--- config.mk ---
export PLATFORM = asap7
export DESIGN_NAME = apb_master_if
export DESIGN_NICKNAME = d
export VERILOG_FILES = /design/src/rtl/apb_master_if.sv
export SDC_FILE = /design/constraint.sdc
export NUM_CORES = 1
export LEC_CHECK = 0
export CORE_UTILIZATION = 51
export CORNER = BC
export CTS_CLUSTER_SIZE = 8
export DETAILED_ROUTE_END_ITERATION = 10
export DONT_BUFFER_PORTS = 1
export PLACE_DENSITY = 0.73
export SLEW_MARGIN = 10
export SYNTH_ARGS = -nofsm -noshare
export SYNTH_HDL_FRONTEND = slang
export SYNTH_SLANG_ARGS = --single-unit
--- constraint.sdc ---
# times in ps, capacitances in fF
create_clock -name apb_clk_in -period 445 [get_ports apb_clk_in]
set_input_delay 44.5 -clock apb_clk_in [delete_from_list [all_inputs] [get_ports apb_clk_in]]
set_output_delay 44.5 -clock apb_clk_in [all_outputs]
set_load 0.5 [all_outputs]
--- src/rtl/apb_master_if.sv ---
// APB master: turns one host command into one APB setup/access transfer and
// returns exactly one response per command. The slave gets TIMEOUT_CYCLE
// access cycles to raise ready before the transfer is aborted with an error.
module apb_master_if #(
    parameter int APB_DATA_WIDTH = 32,
    parameter int APB_ADDR_WIDTH = 32,
    parameter int TIMEOUT_CYCLE  = 16
) (
    input  logic                          apb_clk_in,
    input  logic                          apb_rst_in,
    input  logic                          cmd_valid_in,
    output logic                          cmd_ready_out,
    input  logic [APB_ADDR_WIDTH-1:0]     cmd_addr_in,
    input  logic                          cmd_write_in,
    input  logic [APB_DATA_WIDTH-1:0]     cmd_wdata_in,
    input  logic [APB_DATA_WIDTH/8-1:0]   cmd_strb_in,
    input  logic [2:0]                    cmd_prot_in,
    output logic                          rsp_valid_out,
    input  logic                          rsp_ready_in,
    output logic [APB_DATA_WIDTH-1:0]     rsp_rdata_out,
    output logic                          rsp_error_out,
    output logic [APB_ADDR_WIDTH-1:0]     apb_addr_out,
    output logic                          apb_psel_out,
    output logic                          apb_penable_out,
    output logic                          apb_write_out,
    output logic [APB_DATA_WIDTH-1:0]     apb_wdata_out,
    output logic [APB_DATA_WIDTH/8-1:0]   apb_strb_out,
    output logic [2:0]                    apb_prot_out,
    input  logic [APB_DATA_WIDTH-1:0]     apb_rdata_in,
    input  logic                          apb_ready_in,
    input  logic                          apb_slverr_in
);

    localparam int STRB_W = APB_DATA_WIDTH / 8;
    // Wide enough to hold TIMEOUT_CYCLE; it stops at TIMEOUT_CYCLE-1 so never wraps.
    localparam int CNT_W  = $clog2(TIMEOUT_CYCLE + 1);
    localparam logic [CNT_W-1:0] CNT_LAST = CNT_W'(TIMEOUT_CYCLE - 1);

    typedef enum logic [1:0] {
        IDLE   = 2'd0,
        SETUP  = 2'd1,
        ACCESS = 2'd2,
        RESP   = 2'd3
    } state_t;

    state_t                    state_q;
    logic [CNT_W-1:0]          cnt_q;
    logic [APB_ADDR_WIDTH-1:0] addr_q;
    logic                      psel_q;
    logic                      penable_q;
    logic                      write_q;
    logic [APB_DATA_WIDTH-1:0] wdata_q;
    logic [STRB_W-1:0]         strb_q;
    logic [2:0]                prot_q;
    logic                      rsp_valid_q;
    logic [APB_DATA_WIDTH-1:0] rsp_rdata_q;
    logic                      rsp_error_q;

    // Transfer sequencer: command capture, setup/access phasing, timeout and response hold.
    always_ff @(posedge apb_clk_in) begin
        if (apb_rst_in) begin
            state_q     <= IDLE;
            cnt_q       <= '0;
            addr_q      <= '0;
            psel_q      <= 1'b0;
            penable_q   <= 1'b0;
            write_q     <= 1'b0;
            wdata_q     <= '0;
            strb_q      <= '0;
            prot_q      <= '0;
            rsp_valid_q <= 1'b0;
            rsp_rdata_q <= '0;
            rsp_error_q <= 1'b0;
        end else begin
            case (state_q)
                IDLE: begin
                    if (cmd_valid_in) begin
                        addr_q    <= cmd_addr_in;
                        write_q   <= cmd_write_in;
                        wdata_q   <= cmd_wdata_in;
                        // Reads never carry strobes onto the bus.
                        strb_q    <= cmd_write_in ? cmd_strb_in : '0;
                        prot_q    <= cmd_prot_in;
                        psel_q    <= 1'b1;
                        penable_q <= 1'b0;
                        state_q   <= SETUP;
                    end
                end
                SETUP: begin
                    // Ready from the slave is not meaningful before penable.
                    penable_q <= 1'b1;
                    cnt_q     <= '0;
                    state_q   <= ACCESS;
                end
                ACCESS: begin
                    if (apb_ready_in) begin
                        rsp_error_q <= apb_slverr_in;
                        rsp_rdata_q <= (write_q || apb_slverr_in) ? '0 : apb_rdata_in;
                        psel_q      <= 1'b0;
                        penable_q   <= 1'b0;
                        rsp_valid_q <= 1'b1;
                        state_q     <= RESP;
                    end else if (cnt_q == CNT_LAST) begin
                        // Slave stalled for the full budget: abandon the transfer.
                        rsp_error_q <= 1'b1;
                        rsp_rdata_q <= '0;
                        psel_q      <= 1'b0;
                        penable_q   <= 1'b0;
                        rsp_valid_q <= 1'b1;
                        state_q     <= RESP;
                    end else begin
                        cnt_q <= cnt_q + CNT_W'(1);
                    end
                end
                RESP: begin
                    if (rsp_ready_in) begin
                        rsp_valid_q <= 1'b0;
                        state_q     <= IDLE;
                    end
                end
                default: state_q <= IDLE;
            endcase
        end
    end

    assign cmd_ready_out   = (state_q == IDLE);
    assign rsp_valid_out   = rsp_valid_q;
    assign rsp_rdata_out   = rsp_rdata_q;
    assign rsp_error_out   = rsp_error_q;
    assign apb_addr_out    = addr_q;
    assign apb_psel_out    = psel_q;
    assign apb_penable_out = penable_q;
    assign apb_write_out   = write_q;
    assign apb_wdata_out   = wdata_q;
    assign apb_strb_out    = strb_q;
    assign apb_prot_out    = prot_q;

endmodule

==> out/qor.csv, run 1 <==
metric,value,unit
report.final.slew_viol_count,0,
fmax,3958,MHz
yosysUniqueCellTypes,30,
dp_hpwl,965.7,um
vias,4995,
drc_errors,0,
pwr-share-seq,40.3,%
finalSetupViolations,0,
finalPower,1.105,mW
ys.flop_type,DFFHQNx1,
post_layout_nonfiller_instances,713,
gp_congestion,0.5766,
cts_resized,0,
path_buf_inv,1,
post-cts-setup-buffers,0,
ir_worst_vdd,9936,uV
internal_power,0.8608,mW
dpl_worst_slack,208.8,ps
avgSynthCellArea,0.1323,um^2
post-place-cells,543,
tightest_slew,251.4,ps
clk_pin_slew,10,ps
cp_data_arrival_time,302,ps
async_flop_share,0,%
cts_max_level,4,
synth.most_common_cell,INVx1,
p_comb_share,14.4,%
grt.overflow.total,0,
swShare,22.12,%
cts_tree,built,
grt_pass1_wl,2317,um
period_share,56.78,%
p_clk_share,45.2,%
ys_ff_latch,115,
rsz0062_at_grt,false,
slowest_stage,DFFHQNx1,
hold_path_class,primary input to register,
switching_power,0.2444,mW
synth_top_area_share,51.20,%
cpPeakStageDelay,69,ps
worstPathRequired,494,ps
die_w,13.33,um
core-area,124.9,um^2
outcome,completed,
rows,41,
dieArea,177.7,um^2
p_leak,52.35,nW
diodes,0,
startpoint,state_q[1],
rr_startpoint,state_q[1],
antenna_left,0,
cts_inserted_buffers,17,
dr.first_iter.drc_count,82,
clock_sinks,115,
drt_wl_total,1557,um
synth_cells,495,
power_density,13660,nW/um^2
yosysWarnings,1,
synthToLayoutAreaGrowth,23.51,%
fin_crit,252.7,ps
clock_path_buffers,2,
maxCapViolCount,0,
slew_headroom,21.44,%
path_delay_family,flip-flops,
tns,0,ps
syn-num-nets,605,
critPathCaptureType,register,
avgRoutedWirePerCell,2.184,um
grt_max_degree,110,
synth_commonest_cells,"116 x INVx1, 115 x DFFHQNx1, 70 x OR2x2",
finClkSkew,3.122,ps
ys_seq_area_share,51.20,%
io_buffers,0,
ios,219,
path_class,register to register,
synth_area_leaders,"DFFHQNx1 51%, OA211x2 12%, OR2x2 9.3%, INVx1 7.7%, AO32x1 5.9%",
hp-start,apb_ready_in,
layout-drive-gt1-share,52.30,%
synth_largest_area_cell,DFFHQNx1,
synth_area,65.49,um^2
start_util,52.42,%
clock_latency,60,ps
hold_violations,0,
cts_root_buffer,BUFx4,
crit_chain,AND2x4 -> NAND2x1 -> BUFx3 -> OA211x2,
fillers,566,
grt_usage,10.22,%
worst_slack,192.3,ps
grt_pass1_vias,4770,
fin_nets,728,
dr.pass1.iters,4,
avgViaCountPerCell,7.006,
die_h,13.33,um
critPathMaxFanout,68,
start_kind,register,
[repair_timing]
| action | in CTS | in global routing |
|---|---|---|
| hold endpoints to repair | 108 | 22 |
| setup endpoints to repair | 0 | 0 |
| hold buffers | 116 | 22 |
[worst register-to-register path, stage by stage (launching register included)]
cell and delay [ps]:
DFFHQNx1 69, AND2x4 31, NAND2x1 20, BUFx3 41
OA211x2 81
[power groups by stage]
stage / sequential [mW] / clock [mW] / combinational [mW]
6_report: 0.446 / 0.500 / 0.160
5_1_grt: 0.447 / 0.517 / 0.167
4_1_cts: 0.446 / 0.503 / 0.154
3_5_place_dp: 0.456 / 0 / 0.134
3_3_place_gp: 0.456 / 0 / 0.132
2_1_floorplan: 0.453 / 0 / 0.129
[area by class of cell]
type	count	area [um^2]	share of cell area, %
well taps	82	2.391	2.956
multi-input cells	227	23.82	29.45
flip-flops and latches	115	33.53	41.46
inverters	117	5.234	6.471
repair buffers	140	10.24	12.65
clock inverters	4	0.3208	0.3965
clock buffers	28	5.351	6.615
[cell usage in the layout (no fill, tap or decap), types with 2 or more instances in the layout]
master | synthesis | final
INVx3 | 0 | 3
OR2x2 | 70 | 70
OA211x2 | 68 | 68
INVx1 | 116 | 115
BUFx10 | 0 | 16
AOI21x1 | 4 | 4
AO32x1 | 33 | 33
NOR3x1 | 2 | 2
OR3x1 | 3 | 3
AND4x1 | 3 | 3
OR4x2 | 2 | 2
AO21x1 | 7 | 7
BUFx2 | 30 | 140
BUFx4f | 1 | 4
AND3x1 | 10 | 10
BUFx3 | 2 | 2
OA21x2 | 8 | 8
DFFHQNx1 | 115 | 115
NAND2x1 | 2 | 2
AND2x2 | 5 | 5
BUFx12 | 0 | 4
[per-stage QoR]
stage | utilization [%] | hold WS (ps) | cell area, um^2
2_1_floorplan | - | 39.08 | 65.49
3_3_place_gp | 52.15 | 39.92 | 65.16
3_5_place_dp | 52.15 | 40.07 | 65.16
4_1_cts | 63.46 | -7.455 | 79.29
5_1_grt | 64.74 | 0.5125 | 80.89
6_report | 64.74 | 3.723 | 80.89
[worst paths after layout]
kind / endpoint / slack, ps / cells past startpoint
worst max-delay path: apb_wdata_out[20] / 192 / 4
worst min-delay path: cnt_q[4] / 4 / 2
worst max register to register: apb_wdata_out[20] / 192 / 4
worst min register to register: rsp_error_out / 41 / 1
[flip-flops by register name, summed over array words and instances (netlist names)]
register / flops
apb_psel_out: 1
rsp_rdata_out: 32
apb_prot_out: 3
apb_strb_out: 4
apb_penable_out: 1
apb_addr_out: 32
cnt_q: 5
apb_wdata_out: 32
rsp_valid_out: 1
state_q: 2
rsp_error_out: 1
apb_write_out: 1
[layer usage]
metal,global-route usage (%),wire length [um],vias up
M1,-,-,1884
M2,19.63,489,2504
M5,5.148,117,2
M7,0,0,-
M4,6.825,249,139
M6,0,0,0
M3,19.24,699,466
[kinds of logic (layout without fill, tap and decap cells)]
kind of cell / Yosys count / count (layout) / share of synthesized area (%)
AOI/OAI and AO/OA: 123 / 123 / 21.59
DFF: 115 / 115 / 51.20
buffers and inverters: 153 / 289 / 12.42
and+or+nand+nor: 104 / 104 / 14.78
Power figures use the tool's default switching activity.
==> run 2: changes to the inputs <==
--- a/config.mk
+++ b/config.mk
@@ -10,7 +10,7 @@
 export CTS_CLUSTER_SIZE = 8
 export DETAILED_ROUTE_END_ITERATION = 10
 export DONT_BUFFER_PORTS = 1
-export PLACE_DENSITY = 0.73
+export PLACE_DENSITY = 0.75
 export SLEW_MARGIN = 10
 export SYNTH_ARGS = -nofsm -noshare
 export SYNTH_HDL_FRONTEND = slang
==> constraint.sdc (replaced) <==
# times in ps, capacitances in fF
create_clock -name apb_clk_in -period 217 [get_ports apb_clk_in]
set_input_delay 21.7 -clock apb_clk_in [delete_from_list [all_inputs] [get_ports apb_clk_in]]
set_output_delay 21.7 -clock apb_clk_in [all_outputs]
set_load 0.5 [all_outputs]
==> run 2 against run 1 <==
The flow now finishes with violations (negative hold slack). Clock skew is 0.31 ps lower. Worst setup slack lost 180 ps. Clock power up 91%. Flip-flop and latch count is the same. Maximum frequency is 24% higher. Register-to-register slack worse by 180 ps. Critical path depth rose by 2. Critical endpoint is now apb_wdata_out[22]. Largest power group unchanged.
==> out/qor.csv, run 2 (same netlist as run 1, synthesis figures left out) <==
metric,value,unit,change
rsz0062_at_grt,false,,
clk_pin_slew,10,ps,about the same
dp_hpwl,1009,um,+4.5%
die_h,13.33,um,unchanged
start_util,52.42,%,unchanged
clock_latency,60,ps,about the same
grt_max_degree,67,,-39%
hold_violations,82,,+82
dieArea,177.7,um^2,unchanged
worst_slack,14.05,ps,-178.3 ps
finClkSkew,2.814,ps,-0.3083 ps
gp_congestion,0.5751,,-0.26%
tns,0,ps,unchanged
tightest_slew,99.80,ps,-151.6 ps
hold_ws,-14.00,ps,-17.72 ps
ir_worst_vdd,17910,uV,+80%
avgViaCountPerCell,6.715,,-4.1%
grt_pass1_vias,4622,,-3.1%
grt_pass1_wl,2368,um,+2.2%
cts_max_level,4,,unchanged
drt-m2-wl,517,um,+5.7%
drc_errors,0,,unchanged
dr.pass1.iters,4,,unchanged
die_w,13.33,um,unchanged
hold_path_class,primary input to register,,
slew_headroom,68.81,%,+47 points
power_density,25210,nW/um^2,+85%
ios,219,,unchanged
fin_nets,864,,+19%
antenna_left,0,,unchanged
outcome,"complete, but fails checks",,
dr.first_iter.drc_count,150,,+83%
worstPathRequired,272,ps,-222 ps
fin_crit,203.0,ps,-49.71 ps
cpPeakStageDelay,40,ps,-29 ps
dpl_worst_slack,34.69,ps,-174.1 ps
p_leak,59.00,nW,+13%
clock_path_buffers,2,,unchanged
routed-wl-m4,319,um,+28%
period_share,93.53,%,+37 points
clock_sinks,115,,unchanged
cts_resized,0,,unchanged
crit_chain,BUFx3 -> AND2x4 -> NAND2x1 -> BUFx6f -> OA211x2 -> BUFx2,,
final_common_cell,BUFx2,,
critPathMaxFanout,66,,-2.9%
layout-drive-gt1-share,60.60,%,+8.3 points
failed_checks,negative hold slack,,
fmax,4927,MHz,+24%
slowest_stage,OA211x2,,
diodes,0,,unchanged
grt.overflow.total,0,,unchanged
io_buffers,0,,unchanged
rows,41,,unchanged
wl_m3,806,um,+15%
drt_wl_total,1754,um,+13%
grt_usage,10.55,%,+0.33 points
critPathCaptureType,register,,
synthToLayoutAreaGrowth,38.40,%,
cp_data_arrival_time,258,ps,-44 ps
maxCapViolCount,0,,unchanged
cts_inserted_buffers,17,,unchanged
start_kind,register,,
path_class,register to register,,
cts_tree,built,,
report.final.slew_viol_count,0,,unchanged
avgRoutedWirePerCell,2.073,um,-5.1%
cts_root_buffer,BUFx4,,
core-area,124.9,um^2,unchanged
utilization,72.55,%,+7.8 points
layout_common_cells,"262 x BUFx2, 115 x INVx1, 115 x DFFHQNx1",,
r2r_slack,14,ps,-178 ps
finalSetupViolations,0,,unchanged
vias,5681,,+14%
==> run 2: critical path: cells and delay by family, from the launching register on <==
family / cells / cell delay, ps
buffers and inverters: 3 / 63
and+or+nand+nor: 2 / 31
AOI/OAI and AO/OA: 1 / 40
DFF: 1 / 38
==> run 2: layout make-up <==
type                       count  area [um^2]
clock buffer                  28        5.074
clock inverter                 1      0.07290
fill                         459        34.29
inverter                     117        5.234
multi-input combinational    227        23.82
sequential                   115        33.53
tap                           82        2.391
timing repair buffer         276        20.51
==> run 2: per-layer routing <==
metal	vias up	part of all wire, %	GRT usage, %
M2	2788	29	21.41
M4	132	18	7.138
M1	2153	-	-
M7	-	0	0
M5	2	6.3	4.824
M3	606	46	19.17
M6	0	0	0
==> run 2: final timing paths <==
check / from / cells after the start / end
max: state_q[1] / 6 / apb_wdata_out[22]
min: apb_rdata_in[2] / 3 / rsp_rdata_out[2]
max reg2reg: state_q[1] / 6 / apb_wdata_out[22]
min reg2reg: cnt_q[4] / 2 / cnt_q[4]
==> run 2: what timing repair did <==
item	in CTS	in global routing
setup buffers	0	0
hold endpoints to repair	114	106
endpoints found under the setup margin	0	0
hold buffers	119	142
==> run 2: power breakdown <==
group          internal [mW]  switching [mW]
combinational          0.251           0.168
clock                  0.632           0.324
sequential             0.891          0.0196
total                   1.77           0.512
==> run 2: metrics by stage <==
| stage | instances | instance area (um^2) | power [mW] |
|---|---|---|---|
| 2_1_floorplan | 495 | 65.49 | 1.194 |
| 6_report | 846 | 90.64 | 2.286 |
| 3_5_place_dp | 556 | 66.47 | 1.219 |
| 3_3_place_gp | 556 | 66.47 | 1.216 |
| 5_1_grt | 846 | 90.64 | 2.336 |
| 4_1_cts | 704 | 80.29 | 2.205 |
==> run 3: changes to the inputs <==
--- a/config.mk
+++ b/config.mk
@@ -5,12 +5,12 @@
 export SDC_FILE = /design/constraint.sdc
 export NUM_CORES = 1
 export LEC_CHECK = 0
-export CORE_UTILIZATION = 51
+export CORE_UTILIZATION = 55
 export CORNER = BC
 export CTS_CLUSTER_SIZE = 8
 export DETAILED_ROUTE_END_ITERATION = 10
 export DONT_BUFFER_PORTS = 1
-export PLACE_DENSITY = 0.75
+export PLACE_DENSITY = 0.8
 export SLEW_MARGIN = 10
 export SYNTH_ARGS = -nofsm -noshare
 export SYNTH_HDL_FRONTEND = slang
==> run 3 against run 2 <==
The flow still finishes with violations (negative hold slack). Clock power increased by 24%. Non-clock buffer count decreased by 9. Design area increased by 0.63%. Count of clock-buffer cells in the layout increased by 3. Via count about the same. Largest cell class unchanged.
==> out/qor.csv, run 3 (same netlist as run 1, synthesis figures left out) <==
metric,value,unit,change
finClkSkew,2.959,ps,+0.1449 ps
cts_root_buffer,BUFx4,,
grt_pass1_wl,2347,um,-0.89%
cpPeakStageDelay,61,ps,+21 ps
tns,0,ps,unchanged
power_density,27490,nW/um^2,+9.0%
dr.pass1.iters,4,,unchanged
path_class,register to register,,
gp_congestion,0.6024,,+4.7%
drt_wl_total,1848,um,+5.4%
ios,219,,unchanged
clock_sinks,115,,unchanged
maxCapViolCount,0,,unchanged
rows,40,,-2.4%
m3_usage,20.20,%,+1.0 points
vias,5678,,-0.053%
rr_startpoint,state_q[0],,
core-area,117.2,um^2,-6.2%
period_share,96.61,%,+3.1 points
clock_path_buffers,2,,unchanged
grt_max_degree,68,,+1.5%
report.final.slew_viol_count,0,,unchanged
r2r_cells,6,,unchanged
cts_resized,0,,unchanged
die_w,12.91,um,-3.2%
layout_common_cells,"259 x BUFx2, 115 x INVx1, 115 x DFFHQNx1",,
avgViaCountPerCell,6.776,,+0.90%
grt.overflow.total,0,,unchanged
finalSetupViolations,0,,unchanged
cts_max_level,4,,unchanged
cp_data_arrival_time,261,ps,+3 ps
ir_worst_vdd,17380,uV,-3.0%
post-cts-setup-buffers,0,,unchanged
synthToLayoutAreaGrowth,39.27,%,
use_m4,7.937,%,+0.80 points
grt_usage,11.12,%,+0.57 points
grt_pass1_vias,4797,,+3.8%
hold_path_class,primary input to register,,
io_buffers,0,,unchanged
clk_pin_slew,11,ps,about the same
crit_chain,AND3x1 -> BUFx3 -> AND3x1 -> BUFx2 -> AO21x1 -> AND2x2,,
use_m2,20.95,%,-0.46 points
r2r_slack,7,ps,-7 ps
dr.first_iter.drc_count,111,,-26%
failed_checks,negative hold slack,,
cts_inserted_buffers,17,,unchanged
fin_nets,855,,-1.0%
dieArea,166.7,um^2,-6.2%
diodes,0,,unchanged
slew_headroom,67.94,%,-0.87 points
drc_errors,0,,unchanged
fin_crit,209.6,ps,+6.693 ps
crit_top_cell,AND3x1,,
fmax,4770,MHz,-3.2%
tightest_slew,102.6,ps,+2.787 ps
slowest_stage,DFFHQNx1,,
cp-endpoint,apb_strb_out[2],,
start_util,55.87,%,+3.4 points
startpoint,state_q[0],,
outcome,"complete, but fails checks",,
antenna_left,0,,unchanged
layout-drive-gt1-share,60.29,%,-0.31 points
avgRoutedWirePerCell,2.205,um,+6.4%
die_h,12.91,um,-3.2%
dp_hpwl,1011,um,+0.24%
start_kind,register,,
finalPower,2.507,mW,+9.7%
critPathMaxFanout,16,,-76%
rr_endpoint,apb_strb_out[2],,
cts_tree,built,,
worstPathRequired,268,ps,-4 ps
hold_violations,82,,unchanged
globalRoute.busiestLayer,M2,,
clock_latency,60,ps,about the same
rsz0062_at_grt,false,,
p_leak,59.86,nW,+1.4%
critPathCaptureType,register,,
hold_ws,-13.90,ps,+0.1052 ps
final_common_cell,BUFx2,,
==> run 3: changes by cell type in the layout (fill, tap and decap cells not counted) <==
cell / previous run / this run
BUFx12: 4 / 5
BUFx6f: 3 / 2
BUFx2: 262 / 259
BUFx4f: 6 / 5
BUFx24: 0 / 3
BUFx3: 12 / 7
==> run 3: area by class of cell <==
cell class	count	area, um^2
multi-input combinational	227	23.82
clock buffer	31	6.503
inverter	117	5.234
sequential	115	33.53
timing repair buffer	267	19.71
clock inverter	1	0.07290
fill	430	26.01
tap	80	2.333
==> run 3: where the power goes <==
part | total (mW) | internal, mW | switching (mW)
combinational | 0.413 | 0.244 | 0.169
clock | 1.18 | 0.834 | 0.349
sequential | 0.911 | 0.890 | 0.0212
total | 2.51 | 1.97 | 0.539
==> run 3: worst max-delay path: cells and delay by family, from the launching register on <==
kind	cells	cell delay [ps]
DFF	1	61
AOI/OAI and AO/OA	1	12
and+or+nand+nor	3	81
buffers and inverters	2	43
==> run 3: layer usage <==
layer / routed length, um / share of wire (%)
M6: 0 / 0
M3: 880 / 48
M4: 285 / 15
M5: 148 / 8.0
M2: 533 / 29
M7: 0 / 0
==> run 3: metrics by stage <==
stage | hold slack (ps) | std cells | worst slack (ps) | area [um^2] | utilization [%]
after global routing | -17.03 | 838 | 1.556 | 91.21 | 77.81
after floorplan | 24.32 | 495 | 40.44 | 65.49 | -
after global placement | 17.20 | 548 | 26.76 | 65.83 | 56.16
final | -13.90 | 838 | 7.355 | 91.21 | 77.81
after detailed placement | 17.23 | 548 | 23.56 | 65.83 | 56.16
after CTS | -30.60 | 698 | 18.05 | 81.01 | 69.10
==> run 3: repair_timing <==
action                                  4_1_cts  5_1_grt
endpoints found under the hold margin       115      106
endpoints found under the setup margin        0        0
hold buffers                                118      140
==> run 3: worst min-delay path by stage <==
| stage | start | endpoint | cells past startpoint |
|---|---|---|---|
| finish | apb_rdata_in[5] | rsp_rdata_out[5] | 3 |
| global route | apb_rdata_in[5] | rsp_rdata_out[5] | 3 |
| CTS | cmd_prot_in[2] | apb_prot_out[2] | 1 |
| detailed placement | apb_rst_in | cnt_q[3] | 1 |
| global placement | apb_rst_in | cnt_q[3] | 1 |
| floorplan | apb_rdata_in[0] | rsp_rdata_out[0] | 1 |
